Note: the PDK is modified. The flow below ran on IHP SG13G2 with a modified .lib file, in which the cells' delays, pin capacitances and power were randomly rescaled. The results are therefore not those of the original IHP SG13G2. The other PDK files (.lef, .gds, wire RC) are unchanged.

## src/rtl/i2s_receiver_if.sv

```systemverilog
// rtl/i2s_receiver_if.sv - sample stream from the I2S receiver to its consumer
interface i2s_receiver_if #(
  parameter int width = 16
);
  logic             o_valid;
  logic             o_ready;
  logic             o_is_left;
  logic [width-1:0] o_audio;
  logic             o_overrun;

  modport master (
    output o_valid,
    output o_is_left,
    output o_audio,
    output o_overrun,
    input  o_ready
  );

  modport slave (
    input  o_valid,
    input  o_is_left,
    input  o_audio,
    input  o_overrun,
    output o_ready
  );
endinterface

```

## src/rtl/i2s_receiver.sv

```systemverilog
// rtl/i2s_receiver.sv - oversampled I2S receiver; deserialises left/right words
// into left-aligned samples on a valid/ready stream with overrun reporting.
module i2s_receiver #(
  parameter int width = 16
) (
  input  logic                  clk,
  input  logic                  reset,
  input  logic                  sck,
  input  logic                  ws,
  input  logic                  sd,
  i2s_receiver_if.master        smp
);

  localparam int             CW      = $clog2(width + 1);
  localparam logic [CW-1:0]  CNT_MAX = CW'(width);

  logic [2:0]       sck_q;
  logic [1:0]       ws_q;
  logic [1:0]       sd_q;
  logic             sck_rise;
  logic             ws_s;
  logic             sd_s;

  logic [width-1:0] shift_q, shift_d;
  logic [CW-1:0]    cnt_q, cnt_d;
  logic             ws_last_q, ws_last_d;
  logic             synced_q, synced_d;
  logic             done_q, done_d;
  logic [width-1:0] done_word_q, done_word_d;
  logic             done_left_q, done_left_d;
  logic [width-1:0] bit_word;

  logic             valid_q, valid_d;
  logic             is_left_q, is_left_d;
  logic [width-1:0] audio_q, audio_d;
  logic             overrun_q, overrun_d;

  // sd and ws share the sck pipeline depth so the sampled bit lines up with the edge
  always_ff @(posedge clk or negedge reset) begin
    if (!reset) begin
      sck_q <= '0;
      ws_q  <= '0;
      sd_q  <= '0;
    end else begin
      sck_q <= {sck_q[1:0], sck};
      ws_q  <= {ws_q[0], ws};
      sd_q  <= {sd_q[0], sd};
    end
  end

  assign sck_rise = sck_q[1] & ~sck_q[2];
  assign ws_s     = ws_q[1];
  assign sd_s     = sd_q[1];

  always_comb begin
    bit_word = shift_q;
    for (int i = 0; i < width; i++) begin
      if (int'(cnt_q) == width - 1 - i) bit_word[i] = sd_s;
    end
  end

  always_comb begin
    shift_d     = shift_q;
    cnt_d       = cnt_q;
    ws_last_d   = ws_last_q;
    synced_d    = synced_q;
    done_d      = 1'b0;
    done_word_d = done_word_q;
    done_left_d = done_left_q;
    if (sck_rise) begin
      if (ws_s == ws_last_q) begin
        shift_d = bit_word;
        if (cnt_q != CNT_MAX) cnt_d = cnt_q + CW'(1);
      end else begin
        // the bit carried with the ws change is the LSB of the word just ended
        done_d      = synced_q;
        done_word_d = bit_word;
        done_left_d = ~ws_last_q;
        shift_d     = '0;
        cnt_d       = '0;
        ws_last_d   = ws_s;
        synced_d    = 1'b1;
      end
    end
  end

  always_ff @(posedge clk or negedge reset) begin
    if (!reset) begin
      shift_q     <= '0;
      cnt_q       <= '0;
      ws_last_q   <= 1'b0;
      synced_q    <= 1'b0;
      done_q      <= 1'b0;
      done_word_q <= '0;
      done_left_q <= 1'b0;
    end else begin
      shift_q     <= shift_d;
      cnt_q       <= cnt_d;
      ws_last_q   <= ws_last_d;
      synced_q    <= synced_d;
      done_q      <= done_d;
      done_word_q <= done_word_d;
      done_left_q <= done_left_d;
    end
  end

  // a word arriving while the held sample is still unaccepted is dropped
  always_comb begin
    valid_d   = valid_q;
    is_left_d = is_left_q;
    audio_d   = audio_q;
    overrun_d = 1'b0;
    if (done_q) begin
      if (!valid_q || smp.o_ready) begin
        valid_d   = 1'b1;
        is_left_d = done_left_q;
        audio_d   = done_word_q;
      end else begin
        overrun_d = 1'b1;
      end
    end else if (valid_q && smp.o_ready) begin
      valid_d = 1'b0;
    end
  end

  always_ff @(posedge clk or negedge reset) begin
    if (!reset) begin
      valid_q   <= 1'b0;
      is_left_q <= 1'b0;
      audio_q   <= '0;
      overrun_q <= 1'b0;
    end else begin
      valid_q   <= valid_d;
      is_left_q <= is_left_d;
      audio_q   <= audio_d;
      overrun_q <= overrun_d;
    end
  end

  assign smp.o_valid   = valid_q;
  assign smp.o_is_left = is_left_q;
  assign smp.o_audio   = audio_q;
  assign smp.o_overrun = overrun_q;

endmodule

```

## src/flat_wrapper.sv

```systemverilog
// flat-port wrapper written by rule: the top's interface ports become plain ports
module i2s_receiver_flat 
#(
  parameter int width = 16
)
  (clk, reset, sck, ws, sd, smp_o_valid, smp_o_is_left, smp_o_audio, smp_o_overrun, smp_o_ready);
  i2s_receiver_if #(.width(width)) smp_i ();
  input  logic clk;
  input  logic reset;
  input  logic sck;
  input  logic ws;
  input  logic sd;
  output wire logic [$bits(smp_i.o_valid)-1:0] smp_o_valid;
  output wire logic [$bits(smp_i.o_is_left)-1:0] smp_o_is_left;
  output wire logic [$bits(smp_i.o_audio)-1:0] smp_o_audio;
  output wire logic [$bits(smp_i.o_overrun)-1:0] smp_o_overrun;
  input wire logic [$bits(smp_i.o_ready)-1:0] smp_o_ready;
  assign smp_o_valid = smp_i.o_valid;
  assign smp_o_is_left = smp_i.o_is_left;
  assign smp_o_audio = smp_i.o_audio;
  assign smp_o_overrun = smp_i.o_overrun;
  assign smp_i.o_ready = smp_o_ready;
  i2s_receiver #(.width(width)) u_core (.clk(clk), .reset(reset), .sck(sck), .ws(ws), .sd(sd), .smp(smp_i));
endmodule
```

## config.mk

```make
export PLATFORM = ihp-sg13g2
export DESIGN_NAME = i2s_receiver_flat
export DESIGN_NICKNAME = d
export VERILOG_FILES = /design/src/rtl/i2s_receiver_if.sv /design/src/rtl/i2s_receiver.sv /design/src/flat_wrapper.sv
export SDC_FILE = /design/constraint.sdc
export NUM_CORES = 1
export LEC_CHECK = 0
export ABC_AREA = 1
export BUFFER_PORTS_ARGS = -buffer_cell sg13g2_buf_2
export CAP_MARGIN = 5
export CORE_MARGIN = 24
export CORE_UTILIZATION = 58
export DETAILED_ROUTE_END_ITERATION = 12
export LIB_FILES = /design/modified/sg13g2_stdcell_typ_1p20V_25C.lib
export PLACE_DENSITY = 0.81
export SETUP_SLACK_MARGIN = 0.3
export SYNTH_ARGS = -nofsm -noshare
export SYNTH_HDL_FRONTEND = slang
export SYNTH_SLANG_ARGS = --single-unit
```

## constraint.sdc

```tcl
create_clock -name clk -period 1.76 [get_ports clk]
set_input_delay 0.352 -clock clk [delete_from_list [all_inputs] [get_ports clk]]
set_output_delay 0.352 -clock clk [all_outputs]
set_load 0.005 [all_outputs]
```

## ihp-sg13g2_excerpts/config.mk

```make
# Some lines of ihp-sg13g2/config.mk
# The design's config.mk overrides what is set with ?=.
export DONT_USE_CELLS += \
sg13g2_lgcp_1 \
sg13g2_sighold \
sg13g2_slgcp_1 \
sg13g2_dfrbp_2
export IO_PLACER_V ?= Metal2
export IO_PLACER_H ?= Metal3
export CORE_MARGIN ?= 17.5
export PLACE_DENSITY ?= 0.65
export MIN_ROUTING_LAYER    ?= Metal2
export MAX_ROUTING_LAYER    ?= Metal5
```

## ihp-sg13g2_excerpts/tech.lef

```lef
# Some lines of ihp-sg13g2/lef/sg13g2_tech.lef
LAYER Metal1
  TYPE ROUTING ;
  DIRECTION HORIZONTAL ;
  PITCH 0.42 ;
  WIDTH 0.16 ;
END Metal1
LAYER Metal2
  TYPE ROUTING ;
  DIRECTION VERTICAL ;
  PITCH 0.48 ;
  WIDTH 0.20 ;
END Metal2
LAYER Metal3
  TYPE ROUTING ;
  DIRECTION HORIZONTAL ;
  PITCH 0.42 ;
  WIDTH 0.20 ;
END Metal3
LAYER Metal4
  TYPE ROUTING ;
  DIRECTION VERTICAL ;
  PITCH 0.48 ;
  WIDTH 0.20 ;
END Metal4
LAYER Metal5
  TYPE ROUTING ;
  DIRECTION HORIZONTAL ;
  PITCH 0.42 ;
  WIDTH 0.20 ;
END Metal5
# Some lines of ihp-sg13g2/lef/sg13g2_stdcell.lef
SITE CoreSite
  CLASS CORE ;
  SIZE 0.48 BY 3.78 ;
END CoreSite
```

## ihp-sg13g2_excerpts/setRC.tcl

```tcl
# Some lines of ihp-sg13g2/setRC.tcl
# Resistance in kohm and capacitance in pF, per um of wire. Final timing uses extracted values instead.
set_layer_rc -layer Metal2 -resistance 2.53519E-03 -capacitance 1.69121E-04
set_layer_rc -layer Metal3 -resistance 1.54329E-03 -capacitance 1.82832E-04
set_layer_rc -layer Metal4 -resistance 6.31424E-04 -capacitance 1.66454E-04
set_layer_rc -layer Metal5 -resistance 6.84051E-04 -capacitance 8.57431E-05
set_wire_rc -signal -resistance 2.07259E-03 -capacitance 1.73072E-04
set_wire_rc -clock -resistance 2.48603E-03 -capacitance 1.44812E-04
```

## ihp-sg13g2_excerpts/modified/cells.lib

```liberty
/* Modified .lib (not the original IHP SG13G2 values) */
/* Excerpt of the modified library that the flow read. Cells: for some kinds of gate, the type with
   the most instances after synthesis of the first run. It also covers part of the worst setup path
   after layout of the first run. Some of that path's arcs have their delay table, with only the
   index points near the path's slews and loads. Further tables are examples, with their first few
   index points only. Other cells, attributes and tables are omitted. */
/* /design/modified/sg13g2_stdcell_typ_1p20V_25C.lib (modified) */
library (sg13g2_stdcell_typ_1p20V_25C) {
  delay_model : table_lookup;
  capacitive_load_unit (1,pf);
  leakage_power_unit : "1pW";
  time_unit : "1ns";
  voltage_unit : "1V";
  input_threshold_pct_fall : 50;
  input_threshold_pct_rise : 50;
  nom_voltage : 1.2;
  output_threshold_pct_fall : 50;
  output_threshold_pct_rise : 50;
  slew_lower_threshold_pct_fall : 20;
  slew_lower_threshold_pct_rise : 20;
  slew_upper_threshold_pct_fall : 80;
  slew_upper_threshold_pct_rise : 80;
  power_lut_template (POWER_7x7ds1) {
    variable_1 : input_transition_time;
    variable_2 : total_output_net_capacitance;
  }
  lu_table_template (TIMING_DELAY_7x7ds1) {
    variable_1 : input_net_transition;
    variable_2 : total_output_net_capacitance;
  }
  power_lut_template (passive_POWER_7x1ds1) {
    variable_1 : input_transition_time;
  }
  cell (sg13g2_a21oi_2) {
    area : 14.5152;
    cell_leakage_power : 187.736;
    pin (Y) {
      direction : "output";
      function : "!((A1*A2)+B1)";
      timing () {
        related_pin : "A1";
        timing_sense : negative_unate;
        timing_type : combinational;
        cell_rise (TIMING_DELAY_7x7ds1) {
          index_1 ("0.0186, 0.0966");
          index_2 ("0.001, 0.0468");
          values ( \
            "0.0268942, 0.112468", \
            "0.0423977, 0.132863" \
          );
        }
      }
    }
    pin (A1) {
      direction : "input";
      capacitance : 0.00511548;
    }
    pin (A2) {
      direction : "input";
      capacitance : 0.00535065;
    }
    pin (B1) {
      direction : "input";
      capacitance : 0.0049633;
    }
  }
  cell (sg13g2_buf_1) {
    area : 7.2576;
    pin (X) {
      direction : "output";
      function : "A";
      timing () {
        related_pin : "A";
        timing_sense : positive_unate;
        timing_type : combinational;
        cell_fall (TIMING_DELAY_7x7ds1) {
          index_1 ("0.0186, 0.0966");
          index_2 ("0.001, 0.0234, 0.039, 0.0648");
          values ( \
            "0.0500634, 0.102496, 0.135635, 0.19016", \
            "0.0812072, 0.135029, 0.168231, 0.222799" \
          );
        }
      }
    }
    pin (A) {
      direction : "input";
      capacitance : 0.00196915;
    }
  }
  cell (sg13g2_buf_2) {
    area : 9.072;
    cell_leakage_power : 119.82;
    pin (X) {
      direction : "output";
      function : "A";
    }
    pin (A) {
      direction : "input";
      capacitance : 0.00227876;
    }
  }
  cell (sg13g2_dfrbpq_1) {
    area : 48.9888;
    cell_leakage_power : 515.621;
    pin (Q) {
      direction : "output";
      function : "IQ";
      timing () {
        related_pin : "CLK";
        timing_sense : non_unate;
        timing_type : rising_edge;
        cell_rise (TIMING_DELAY_7x7ds1) {
          index_1 ("0.0186, 0.0966, 0.174");
          index_2 ("0.001, 0.0234, 0.039");
          values ( \
            "0.135991, 0.192754, 0.230439", \
            "0.168678, 0.225941, 0.263727", \
            "0.19101, 0.248168, 0.285944" \
          );
        }
      }
    }
    pin (CLK) {
      direction : "input";
      capacitance : 0.00193878;
      internal_power () {
        rise_power (passive_POWER_7x1ds1) {
          index_1 ("0.0186, 0.0966, 0.174");
          values ( \
            "0.00762229, 0.00735574, 0.00737396" \
          );
        }
      }
    }
    pin (D) {
      direction : "input";
      capacitance : 0.000993734;
    }
    pin (RESET_B) {
      direction : "input";
      capacitance : 0.00356066;
    }
    ff (IQ,IQN) {
      clear : "RESET_B'";
      clocked_on : "CLK";
      next_state : "D";
    }
  }
  cell (sg13g2_inv_1) {
    area : 5.4432;
    cell_leakage_power : 38.432;
    pin (Y) {
      direction : "output";
      function : "!(A)";
      timing () {
        related_pin : "A";
        timing_sense : negative_unate;
        timing_type : combinational;
        cell_rise (TIMING_DELAY_7x7ds1) {
          index_1 ("0.0186, 0.0966");
          index_2 ("0.001, 0.0234");
          values ( \
            "0.0180969, 0.0747093", \
            "0.0350534, 0.112094" \
          );
        }
      }
    }
    pin (A) {
      direction : "input";
      capacitance : 0.00235131;
    }
  }
  cell (sg13g2_mux2_1) {
    area : 18.144;
    cell_leakage_power : 172.437;
    pin (X) {
      direction : "output";
      function : "(!S*A0)+(S*A1)";
      timing () {
        related_pin : "A0";
        timing_sense : positive_unate;
        timing_type : combinational;
        cell_rise (TIMING_DELAY_7x7ds1) {
          index_1 ("0.0186, 0.0966, 0.174");
          index_2 ("0.001, 0.0234");
          values ( \
            "0.0668757, 0.126655", \
            "0.0969375, 0.156998", \
            "0.117394, 0.178211" \
          );
        }
      }
      internal_power () {
        related_pin : "S";
        rise_power (POWER_7x7ds1) {
          index_1 ("0.0186, 0.0966");
          index_2 ("0.001, 0.0234");
          values ( \
            "0.00717065, 0.00747132", \
            "0.00709849, 0.00738392" \
          );
        }
      }
    }
    pin (A0) {
      direction : "input";
      capacitance : 0.00208541;
    }
    pin (A1) {
      direction : "input";
      capacitance : 0.00216346;
    }
    pin (S) {
      direction : "input";
      capacitance : 0.00378773;
    }
  }
  cell (sg13g2_nand2_1) {
    area : 7.2576;
    cell_leakage_power : 48.7474;
    pin (Y) {
      direction : "output";
      function : "!(A*B)";
      timing () {
        related_pin : "B";
        timing_sense : negative_unate;
        timing_type : combinational;
        cell_fall (TIMING_DELAY_7x7ds1) {
          index_1 ("0.0186, 0.0966");
          index_2 ("0.001, 0.0234");
          values ( \
            "0.0217378, 0.0794685", \
            "0.0370105, 0.102337" \
          );
        }
      }
      internal_power () {
        related_pin : "B";
        rise_power (POWER_7x7ds1) {
          index_1 ("0.0186, 0.0966, 0.174");
          index_2 ("0.001, 0.0234");
          values ( \
            "0.00191815, 0.00206323", \
            "0.00176814, 0.00192937", \
            "0.00188254, 0.00186873" \
          );
        }
      }
    }
    pin (A) {
      direction : "input";
      capacitance : 0.00236646;
    }
    pin (B) {
      direction : "input";
      capacitance : 0.00244206;
    }
  }
  cell (sg13g2_nor2_2) {
    area : 10.8864;
    cell_leakage_power : 96.1994;
    pin (Y) {
      direction : "output";
      function : "!(A+B)";
      timing () {
        related_pin : "A";
        timing_sense : negative_unate;
        timing_type : combinational;
        cell_rise (TIMING_DELAY_7x7ds1) {
          index_1 ("0.0186, 0.0966");
          index_2 ("0.001, 0.0234, 0.039");
          values ( \
            "0.0405764, 0.109389, 0.156107", \
            "0.0646099, 0.141005, 0.188543" \
          );
        }
      }
    }
    pin (A) {
      direction : "input";
      capacitance : 0.00545512;
    }
    pin (B) {
      direction : "input";
      capacitance : 0.00526806;
    }
  }
  cell (sg13g2_o21ai_1) {
    area : 9.072;
    cell_leakage_power : 78.5168;
    pin (Y) {
      direction : "output";
      function : "!((A1+A2)*B1)";
      timing () {
        related_pin : "A1";
        timing_sense : negative_unate;
        timing_type : combinational;
        cell_rise (TIMING_DELAY_7x7ds1) {
          index_1 ("0.0186, 0.0966, 0.174");
          index_2 ("0.001, 0.0234, 0.039");
          values ( \
            "0.0634994, 0.212446, 0.314435", \
            "0.0905809, 0.24323, 0.345488", \
            "0.10819, 0.269577, 0.372209" \
          );
        }
      }
    }
    pin (A1) {
      direction : "input";
      capacitance : 0.00225894;
    }
    pin (A2) {
      direction : "input";
      capacitance : 0.0022382;
    }
    pin (B1) {
      direction : "input";
      capacitance : 0.00215045;
    }
  }
}
```

(results with the modified .lib)
---- The excerpt's cells in the synthesized netlist of the first run ----
instances and area
  cell                          count  total area (um2)
  nand2_1                       117    849.1
  dfrbpq_1                      67     3,282.2
  inv_1                         30     163.3
  mux2_1                        16     290.3
  buf_2                         3      27.2
  nor2_2                        2      21.8
  o21ai_1                       2      18.1
  buf_1                         2      14.5
  a21oi_2                       1      14.5
  types not in the excerpt (9)  85     814.7
  all cells                     325    5,495.8

---- Cell delays on the worst setup path of the routed design of the first run ----
Loads are pin plus wire capacitance. Wire resistance can move a delay away from a plain table lookup.
start of the path
  path kind ............................... register -> register
  clock arrival at the launching flip-flop .. 0.2869 ns
arc by arc
  cell      timing arc  edges       wire delay to the input (ns)  input transition (ns)  output load (pF)  arc delay (ns)
  dfrbpq_1  CLK->Q      rise->rise  0.0000                        0.0266                 0.0133            0.1705
  inv_1     A->Y        rise->fall  0.0002                        0.0546                 0.0030            0.0305
  nand2b_1  B->Y        fall->rise  0.0000                        0.0196                 0.0124            0.0368
  nand2_2   A->Y        rise->fall  0.0001                        0.0385                 0.0247            0.0543
  inv_1     A->Y        fall->rise  0.0004                        0.0528                 0.0082            0.0466
  nand2_1   A->Y        rise->fall  0.0000                        0.0403                 0.0353            0.1141
  buf_2     A->X        fall->fall  0.0004                        0.1276                 0.0197            0.1261
  buf_1     A->X        fall->fall  0.0002                        0.0425                 0.0201            0.1045
  buf_1     A->X        fall->fall  0.0002                        0.0670                 0.0262            0.1283
  nand2_1   A->Y        fall->rise  0.0002                        0.0828                 0.0077            0.0401
  nand2_1   B->Y        rise->fall  0.0001                        0.0319                 0.0015            0.0258
at the end point
  arrival time ............................ 1.1663 ns
  required time ........................... 1.9542 ns
  slack ................................... 0.7880 ns

(results with the modified .lib)
==> metrics.md, run 1 <==
| Metric | Value |
|---|---|
| Worst min path class | `in -> reg` |
| Drt pass-1 iters | `4` |
| Arrival @ worst endpoint | `1.17 ns` |
| Critical path fanouts, max | `8` |
| Worst r2r dst | `u_core.done_word_q[8]` |
| Antenna diodes | `0` |
| Dpl hpwl | `6380 um` |
| CP Class | `reg -> reg` |
| Synth top cells by count | `117 x nand2_1, 67 x dfrbpq_1, 63 x nand3_1` |
| Pwr per Cell Area | `475 mW/mm2` |
| Crit end category | `flip-flop` |
| Total CTS buffers | `17` |
| Setup crit start kind | `flip-flop` |
| Worst Hold Slack | `0.144 ns` |
| Hold EP | `u_core.sd_q[0]` |
| Max-fanout violation count | `1` |
| Row Count | `25` |
| Maximum clock frequency | `1030 MHz` |
| Min-delay src | `sd` |
| Share of layout cells above drive strength 1 | `12.4%` |
| WP data required | `1.95 ns` |
| Post-DRT Antenna Nets | `0` |
| Post-CTS Setup Bufs | `0` |
| Slew Limit Fails | `0` |
| Remaining global-route overflow | `0` |
| R2R Setup Slk | `0.79 ns` |
| DIE AREA | `0.0211 mm2` |
| Largest net degree at the start of global routing | `17` |
| Area share of the largest cell type after synthesis | `59.7%` |
| Total Neg Setup Slack | `0 ns` |
| Cell area after layout | `0.00627 mm2` |
| Fin. Hold Viols | `0` |
| Die width | `145 um` |
| P_leak | `203 nW` |
| Wl on Metal2 | `4470 um` |
| Mapped Avg Cell Area | `16.9 um2` |
| Fin Clk Skew | `0.00411 ns` |
| Overall Power | `2.98 mW` |
| Worst slew pin tran | `0.160 ns` |
| Sequential share of the synthesized area | `59.7%` |
| Seq cells post-synth | `67` |
| Worst Hold Depth | `1` |
| Worst IR Drop VDD | `3690 uV` |
| Max Cap Viol | `0` |
| RSZ-0062 raised after global routing | `no` |
| H-tree levels | `4` |
| Setup violators final | `0` |
| Mapped Nets | `331` |
| Routed WL | `8490 um` |
| Vias in the first global route | `2373` |
| First-pass GRT wire length | `14200 um` |
| Yosys warnings | `1` |
| Clock buffer depth | `2` |
| CTS resizes | `0` |
| Worst-path clk slew | `0.03 ns` |
| Failing checks | `fanout limit` |
| Tap Count | `0` |
| Outcome | `finished with violations` |
| Initial DRC count | `193` |
| Nets | `391` |
| Reg2reg path depth | `10` |
| Core area | `0.00916 mm2` |
| Routability cong. | `0.488` |
| WL Metal3 | `3850 um` |
| Mapped cell area | `0.00550 mm2` |
| Top post-synthesis cells by area | `dfrbpq_1 60%, nand2_1 15%, nand3_1 10%` |
| Final min period | `0.972 ns` |
| Reg2reg start | `u_core.ws_last_q` |
| Vias | `2254` |
| Initial core utilization | `60.0%` |
| Via/cell ratio | `5.69` |
| Clk Latency, worst-skew pair | `0.29 ns` |
| Drt drc | `0` |
| Ys flop type | `dfrbpq_1` |
| Area Growth Syn to Fin | `14.2%` |
| Worst Setup SP | `u_core.ws_last_q` |
| Most common cell in the netlist | `nand2_1` |
| DR WL/cell | `21.4 um` |
| Clk sinks | `67` |
| Total GRT Usage | `5.89%` |
| Clock root cell | `buf_4` |
| DR WL Metal4 | `175 um` |
| Port buffer count | `24` |
| Fin crit share | `55.2%` |
| Hold_buf cts | `0` |
| Slew headroom | `93.6%` |
| Leading area contributor after synthesis | `dfrbpq_1` |
| Placed inst area | `0.00579 mm2` |
| Die height | `145 um` |
| Top-level I/O count | `25` |
| Antenna violations before repair | `0` |
| Clock tree from TritonCTS | `done` |
| Synthesized instance count | `325` |
| Synth cell types | `18` |
## cells by family after synthesis
kind of cell | after synthesis | share of synthesized area, %
flops | 67 | 59.7
mux | 16 | 5.28
buf+inv | 40 | 5.25
compound gates | 4 | 0.759
simple gates | 198 | 29.0
## area by class of cell
class / count / area (um2)
sequential: 67 / 3280
fill: 447 / 2890
multi-input combinational: 218 / 1930
clock buffer: 30 / 486
timing repair buffer: 50 / 410
inverter: 31 / 171
## critical path, stage by stage, from the launching register on
cell and delay (ns):
dfrbpq_1 0.17, inv_1 0.03, nand2b_1 0.04, nand2_2 0.05, inv_1 0.05, nand2_1 0.11
buf_2 0.13, buf_1 0.10, buf_1 0.13, nand2_1 0.04, nand2_1 0.03
## flip-flops by register name, summed over array words and instances, names as in the netlist, 2 cells and up
| register | flops |
|---|---|
| u_core.sd_q | 2 |
| u_core.done_word_q | 16 |
| u_core.shift_q | 16 |
| u_core.ws_q | 2 |
| u_core.cnt_q | 5 |
| u_core.smp.o_audio | 16 |
| u_core.sck_q | 3 |
## layout by cell type, fill, tap and decap left out, drive strengths merged
master  synthesis  final
a21oi           2      2
buf             9     80
dfrbpq         67     67
inv            31     31
mux2           16     16
nand2         119    119
nand2b         11     11
nand3          63     63
nand4           2      2
nor2            3      3
o21ai           2      2
## power breakdown
part           switching [mW]  internal [mW]  total [mW]
sequential             0.0518           1.56        1.61
clock                   0.348          0.716        1.06
combinational           0.178          0.125       0.303
## metal layers
metal	share of wire [%]	vias up	global-route usage [%]
Metal1	-	1234	-
Metal2	53	990	14.7
Metal3	45	30	9.47
Metal4	2.1	0	0
Metal5	0	-	0
## stage by stage
stage,setup slack (ns),util (%),std cells
after global placement,0.683,63.2,366
after detailed placement,0.660,63.2,366
after floorplan,0.898,-,325
after CTS,0.792,68.5,396
after global routing,0.703,68.5,396
final,0.788,68.5,396
## worst max-delay path by stage
stage | endpoint | slack [ns] | depth (start not counted)
finish | u_core.done_word_q[8] | 0.79 | 10
global placement | u_core.smp.o_audio[3] | 0.68 | 4
detailed placement | u_core.smp.o_audio[3] | 0.66 | 4
CTS | u_core.done_word_q[8] | 0.79 | 9
floorplan | u_core.smp.o_audio[0] | 0.90 | 6
global route | u_core.done_word_q[8] | 0.70 | 10
(Power assumes the default switching activity.)
==> inputs of run 2 (changes only) <==
==> constraint.sdc (replaced) <==
create_clock -name clk -period 1 [get_ports clk]
set_input_delay 0.2 -clock clk [delete_from_list [all_inputs] [get_ports clk]]
set_output_delay 0.2 -clock clk [all_outputs]
set_load 0.005 [all_outputs]
(results with the modified .lib)
==> run 2 against run 1 <==
Net effect: the run still ends with fanout limit unresolved; wire length up 16%; sequential cell count unchanged; setup slack worse by 0.54 ns; largest cell class unchanged; core utilization increased by 6.1 points; design area rose by 8.8%; clock power increased by 81%; sequential share of layout area fell by 3.9 points; first-iteration DRC count shrank 19%.
==> metrics.md, run 2 (same netlist as run 1, synthesis figures left out) <==
| Metric | Value |
|---|---|
| Outcome | `finished with violations (unchanged)` |
| Failing checks | `fanout limit (unchanged)` |
| WP data required | `0.80 ns (was 1.95 ns)` |
| Worst-path clk slew | `0.03 ns (about the same)` |
| Clock buffer depth | `2 (unchanged)` |
| Worst slew pin tran | `0.163 ns (was 0.160 ns)` |
| Vias in the first global route | `2458 (was 2373)` |
| Final min period | `0.748 ns` |
| Critical-path top delay cell | `dfrbpq_1 (unchanged)` |
| Slew Limit Fails | `0 (unchanged)` |
| Tap Count | `0 (unchanged)` |
| H-tree levels | `4 (unchanged)` |
| DR WL/cell | `22.7 um (was 21.4 um)` |
| Nets | `431 (was 391)` |
| Slew headroom | `93.5% (was 93.6%)` |
| Fin crit share | `74.8%` |
| Maximum clock frequency | `1340 MHz` |
| Antenna violations before repair | `0 (unchanged)` |
| Area Growth Syn to Fin | `24.3% (was 14.2%)` |
| Max Cap Viol | `0 (unchanged)` |
| Core area | `0.00916 mm2 (unchanged)` |
| Port buffer count | `24 (unchanged)` |
| Int Pwr | `4.38 mW (was 2.40 mW)` |
| Clk Latency, worst-skew pair | `0.29 ns (about the same)` |
| Delay-heaviest family, CP | `flip-flops (was buffers and inverters)` |
| Fin Clk Skew | `0.00366 ns (was 0.00411 ns)` |
| Layout Cells excl Fill | `436 (was 396)` |
| Via/cell ratio | `5.79 (was 5.69)` |
| Crit end category | `output port (was flip-flop)` |
| Overall Power | `5.53 mW (was 2.98 mW)` |
| Clock tree from TritonCTS | `done (unchanged)` |
| CP peak stage delay | `0.17 ns (about the same)` |
| CP Buf/Inv Count | `1 (was 5)` |
| RSZ-0062 raised after global routing | `yes (was no)` |
| Drt pass-1 iters | `4 (unchanged)` |
| Drt drc | `0 (unchanged)` |
| Dpl hpwl | `6000 um (was 6380 um)` |
| Combinational fraction of design power | `13.5% (was 10.2%)` |
| Routability cong. | `0.500 (was 0.488)` |
| Setup crit start kind | `flip-flop (unchanged)` |
| Setup violators final | `0 (unchanged)` |
| Total CTS buffers | `17 (unchanged)` |
| Worst min path class | `in -> reg (unchanged)` |
| Sw frac | `20.7% (was 19.4%)` |
| Initial DRC count | `156 (was 193)` |
| Worst IR Drop VDD | `15100 uV (was 3690 uV)` |
| Sequential share of power | `51.7% (was 54.1%)` |
| Row Count | `25 (unchanged)` |
| Top-level I/O count | `25 (unchanged)` |
| Critical path fanouts, max | `2 (was 8)` |
| Arrival @ worst endpoint | `0.55 ns (was 1.17 ns)` |
| Commonest non-fill, non-tap cell in the layout | `nand2_1 (unchanged)` |
| Clock power frac | `34.7% (was 35.7%)` |
| DIE AREA | `0.0211 mm2 (unchanged)` |
| Die width | `145 um (unchanged)` |
| Fin. Hold Viols | `0 (unchanged)` |
| Clock root cell | `buf_4 (unchanged)` |
| Initial core utilization | `60.0% (unchanged)` |
| Vias | `2525 (was 2254)` |
| Total GRT Usage | `6.34% (was 5.89%)` |
| Antenna diodes | `0 (unchanged)` |
| NetSw | `1.15 mW (was 578 uW)` |
| First-pass GRT wire length | `15300 um (was 14200 um)` |
| Remaining global-route overflow | `0 (unchanged)` |
| Routed WL | `9880 um (was 8490 um)` |
| Max-fanout violation count | `1 (unchanged)` |
| Number of fill cells | `351 (was 447)` |
| Worst Hold Slack | `0.0843 ns (was 0.144 ns)` |
| Share of layout cells above drive strength 1 | `20.6% (was 12.4%)` |
| Clk sinks | `67 (unchanged)` |
| Die height | `145 um (unchanged)` |
| P_leak | `190 nW (was 203 nW)` |
| Largest net degree at the start of global routing | `17 (unchanged)` |
| CP Class | `reg -> out (was reg -> reg)` |
| Total Neg Setup Slack | `0 ns (unchanged)` |
| Post-DRT Antenna Nets | `0 (unchanged)` |
| Leading cell types in the layout, fill and taps excluded | `115 x nand2_1, 63 x nand3_1, 58 x buf_1 (was 117 x nand2_1, 67 x dfrbpq_1, 63 x nand3_1)` |
| Pwr per Cell Area | `810 mW/mm2 (was 475 mW/mm2)` |
| Cells after DPL | `366 (unchanged)` |
| CP Cell Sequence | `buf_2 (was inv_1, nand2b_1, nand2_2, inv_1, nand2_1, buf_2, buf_1, buf_1, nand2_1, nand2_1)` |
## run 2: changes by cell type in the layout (fill, tap and decap cells not counted), moves of 3 or more
| cell | before | now |
|---|---|---|
| inv_2 | 1 | 8 |
| buf_1 | 37 | 58 |
| dfrbpq_1 | 67 | 52 |
| buf_2 | 26 | 30 |
| dfrbpq_2 | 0 | 15 |
| inv_1 | 30 | 23 |
| buf_8 | 16 | 26 |
| dlygate4sd3_1 | 0 | 3 |
## run 2: area by class of cell
class | count | area [um2] | share of cell area, %
Sequential cell | 67 | 3310 | 48.5
Multi-Input combinational cell | 218 | 1940 | 28.4
Timing Repair Buffer | 90 | 913 | 13.4
Clock buffer | 30 | 486 | 7.12
Inverter | 31 | 183 | 2.68
## run 2: metal layers
layer   vias up  global-route usage, %  routed length [um]
Metal3       73                   9.14                4060
Metal1     1317                      -                   -
Metal4        0                  0.215                 442
Metal2     1135                   16.9                5380
Metal5        -                      0                   0
## run 2: stage by stage
step	util [%]	setup slack (ns)	instance area, um2
2_1_floorplan	-	0.321	5500
3_3_place_gp	63.2	0.214	5790
3_5_place_dp	63.2	0.206	5790
4_1_cts	71.6	0.249	6560
5_1_grt	74.5	0.221	6830
6_report	74.5	0.252	6830
## run 2: power groups by stage
stage | Combinational [mW] | Sequential (mW) | Clock (mW)
after floorplan | 0.344 | 2.83 | 0
after global placement | 0.520 | 2.84 | 0
after detailed placement | 0.533 | 2.85 | 0
after CTS | 0.640 | 2.84 | 1.93
after global routing | 0.834 | 2.88 | 2.07
final | 0.749 | 2.86 | 1.92
## run 2: repair_timing
item                                    in CTS  in global routing
endpoints found under the setup margin      46                 72
hold buffers                                 3                  0
endpoints found under the hold margin        3                  0
pin swaps                                    2                 13
resized for setup                           14                 35
setup buffers                               21                 16
## run 2: path summary, 6_finish.rpt
check,start,endpoint,slack (ns),cells past startpoint
min,smp_o_ready,u_core.smp.o_overrun,0.08,4
max,u_core.smp.o_audio[4],smp_o_audio[4],0.25,1
max in group asynchronous,reset,u_core.smp.o_audio[5],0.55,3
min reg2reg,u_core.ws_q[0],u_core.ws_q[1],0.16,0
max reg2reg,u_core.ws_q[1],u_core.done_word_q[12],0.32,7
min in group asynchronous,reset,u_core.shift_q[7],0.11,1
==> inputs of run 3 (changes only) <==
==> constraint.sdc (replaced) <==
create_clock -name clk -period 0.8 [get_ports clk]
set_input_delay 0.16 -clock clk [delete_from_list [all_inputs] [get_ports clk]]
set_output_delay 0.16 -clock clk [all_outputs]
set_load 0.005 [all_outputs]
(results with the modified .lib)
==> run 3 against run 2 <==
Net effect: register-to-register slack worse by 0.24 ns; combinational power is 36% higher; total power is 27% higher; worst hold slack worse by 0.052 ns; highest routed layer is now Metal5; die area stayed put; non-clock buffer count is 4 higher; the flow still finishes with violations (fanout limit); first-iteration DRC count rose by 1.9%; clock power up 26%; design area up 2.3%; global-route usage fell by 0.12 points; largest cell class unchanged; clock-buffer cell count increased by 2.
==> metrics.md, run 3 (same netlist as run 1, synthesis figures left out) <==
| Metric | Value |
|---|---|
| Failing checks | `fanout limit (unchanged)` |
| Die width | `145 um (unchanged)` |
| Clock root cell | `buf_4 (unchanged)` |
| Clock tree from TritonCTS | `done (unchanged)` |
| DR WL/cell | `21.8 um (was 22.7 um)` |
| Fin Clk Skew | `0.00417 ns (was 0.00366 ns)` |
| Clock buffer depth | `2 (unchanged)` |
| Routability cong. | `0.494 (was 0.500)` |
| Top-level I/O count | `25 (unchanged)` |
| DIE AREA | `0.0211 mm2 (unchanged)` |
| Clk sinks | `67 (unchanged)` |
| Drt pass-1 iters | `4 (unchanged)` |
| Port buffer count | `24 (unchanged)` |
| Fin crit share | `89.7%` |
| Core area | `0.00916 mm2 (unchanged)` |
| Antenna violations before repair | `0 (unchanged)` |
| Setup crit start kind | `flip-flop (unchanged)` |
| Total Neg Setup Slack | `0 ns (unchanged)` |
| Vias | `2506 (was 2525)` |
| Clk Latency, worst-skew pair | `0.29 ns (about the same)` |
| Post-DRT Antenna Nets | `0 (unchanged)` |
| Worst-path clk slew | `0.03 ns (about the same)` |
| Pwr per Cell Area | `1000 mW/mm2 (was 810 mW/mm2)` |
| Overall Power | `7.00 mW (was 5.53 mW)` |
| Maximum clock frequency | `1390 MHz` |
| Leading cell types in the layout, fill and taps excluded | `103 x nand2_1, 63 x nand3_1, 55 x buf_1, 55 x dfrbpq_1, 37 x buf_2 (was 115 x nand2_1, 63 x nand3_1, 58 x buf_1)` |
| Critical path fanouts, max | `5 (was 2)` |
| Total CTS buffers | `17 (unchanged)` |
| Reg2reg path depth | `7 (unchanged)` |
| Max-fanout violation count | `1 (unchanged)` |
| Number of fill cells | `364 (was 351)` |
| Max Cap Viol | `0 (unchanged)` |
| Largest net degree at the start of global routing | `17 (unchanged)` |
| Final min period | `0.717 ns` |
| Routed WL | `9630 um (was 9880 um)` |
| Via/cell ratio | `5.67 (was 5.79)` |
| Initial core utilization | `60.0% (unchanged)` |
| Total GRT Usage | `6.22% (was 6.34%)` |
| H-tree levels | `4 (unchanged)` |
| Area Growth Syn to Fin | `27.1% (was 24.3%)` |
| Share of layout cells above drive strength 1 | `24.9% (was 20.6%)` |
| Commonest non-fill, non-tap cell in the layout | `nand2_1 (unchanged)` |
| P_leak | `176 nW (was 190 nW)` |
| Dpl hpwl | `6380 um (was 6000 um)` |
| Worst Hold Depth | `4 (unchanged)` |
| Crit end category | `flip-flop (was output port)` |
| CP Class | `reg -> reg (was reg -> out)` |
| Remaining global-route overflow | `0 (unchanged)` |
| Fin. Hold Viols | `0 (unchanged)` |
| Worst min path class | `in -> reg (unchanged)` |
| Worst IR Drop VDD | `11800 uV (was 15100 uV)` |
| Slew headroom | `93.5% (about the same)` |
| Outcome | `finished with violations (unchanged)` |
| Tap Count | `0 (unchanged)` |
| First-pass GRT wire length | `15000 um (was 15300 um)` |
| WP data required | `0.98 ns (was 0.80 ns)` |
| Setup violators final | `0 (unchanged)` |
| Slew Limit Fails | `0 (unchanged)` |
| Nets | `435 (was 431)` |
| Vias in the first global route | `2403 (was 2458)` |
| Row Count | `25 (unchanged)` |
| Worst slew pin tran | `0.162 ns (was 0.163 ns)` |
| Drt drc | `0 (unchanged)` |
| Antenna diodes | `0 (unchanged)` |
| Die height | `145 um (unchanged)` |
| Initial DRC count | `159 (was 156)` |
| Arrival @ worst endpoint | `0.90 ns (was 0.55 ns)` |
| RSZ-0062 raised after global routing | `yes (unchanged)` |
## run 3: worst max-delay path: stages (launching register included)
cell      delay (ns)
dfrbpq_2        0.17
inv_2           0.02
nand2b_1        0.03
nand2_2         0.05
nor2_2          0.15
buf_1           0.11
nand2_2         0.04
o21ai_1         0.03
## run 3: stage by stage
stage	utilization, %	worst slack [ns]	hold WS (ns)	cell area (um2)	instances
6_report	76.2	0.0826	0.0320	6990	442
2_1_floorplan	-	0.163	0.158	5630	325
4_1_cts	75.0	0.0830	0.0184	6870	433
5_1_grt	76.2	0.0323	0.0204	6990	442
3_5_place_dp	64.2	0.0624	0.160	5880	371
3_3_place_gp	64.2	0.0909	0.160	5880	371
## run 3: final timing paths
kind | startpoint | endpoint | slack (ns)
max in group asynchronous | reset | u_core.smp.o_audio[6] | 0.44
hold / removal | smp_o_ready | u_core.smp.o_overrun | 0.03
hold reg to reg | u_core.ws_q[0] | u_core.ws_q[1] | 0.16
min in group asynchronous | reset | u_core.done_word_q[7] | 0.08
setup reg to reg | u_core.ws_last_q | u_core.done_left_q | 0.08
setup / recovery | u_core.ws_last_q | u_core.done_left_q | 0.08
## run 3: area by class of cell
| type | count | area, um2 | area share (%) |
|---|---|---|---|
| repair buffers | 94 | 1010 | 14.4 |
| clock buffers | 32 | 501 | 7.17 |
| multi-input cells | 218 | 1980 | 28.3 |
| inverters | 31 | 200 | 2.86 |
| flip-flops and latches | 67 | 3300 | 47.3 |
## run 3: metal layers
metal | up-vias | share of wire (%) | routed length, um | GRT usage [%]
Metal1 | 1324 | - | - | -
Metal2 | 1106 | 56 | 5370 | 16.3
Metal3 | 72 | 41 | 3950 | 9.35
Metal4 | 4 | 3.1 | 302 | 0
Metal5 | - | 0.15 | 14 | 0
## run 3: where the power goes
group	switching (mW)	internal [mW]
Combinational	0.493	0.528
Clock	0.811	1.60
Sequential	0.119	3.44
Total	1.42	5.57
## run 3: timing repair
item,CTS,global route
cloned,0,0
hold endpoints to repair,3,0
hold buffers,3,0
pin swaps,24,6
setup buffers,27,9
gates resized for setup,44,11
endpoints found under the setup margin,75,77
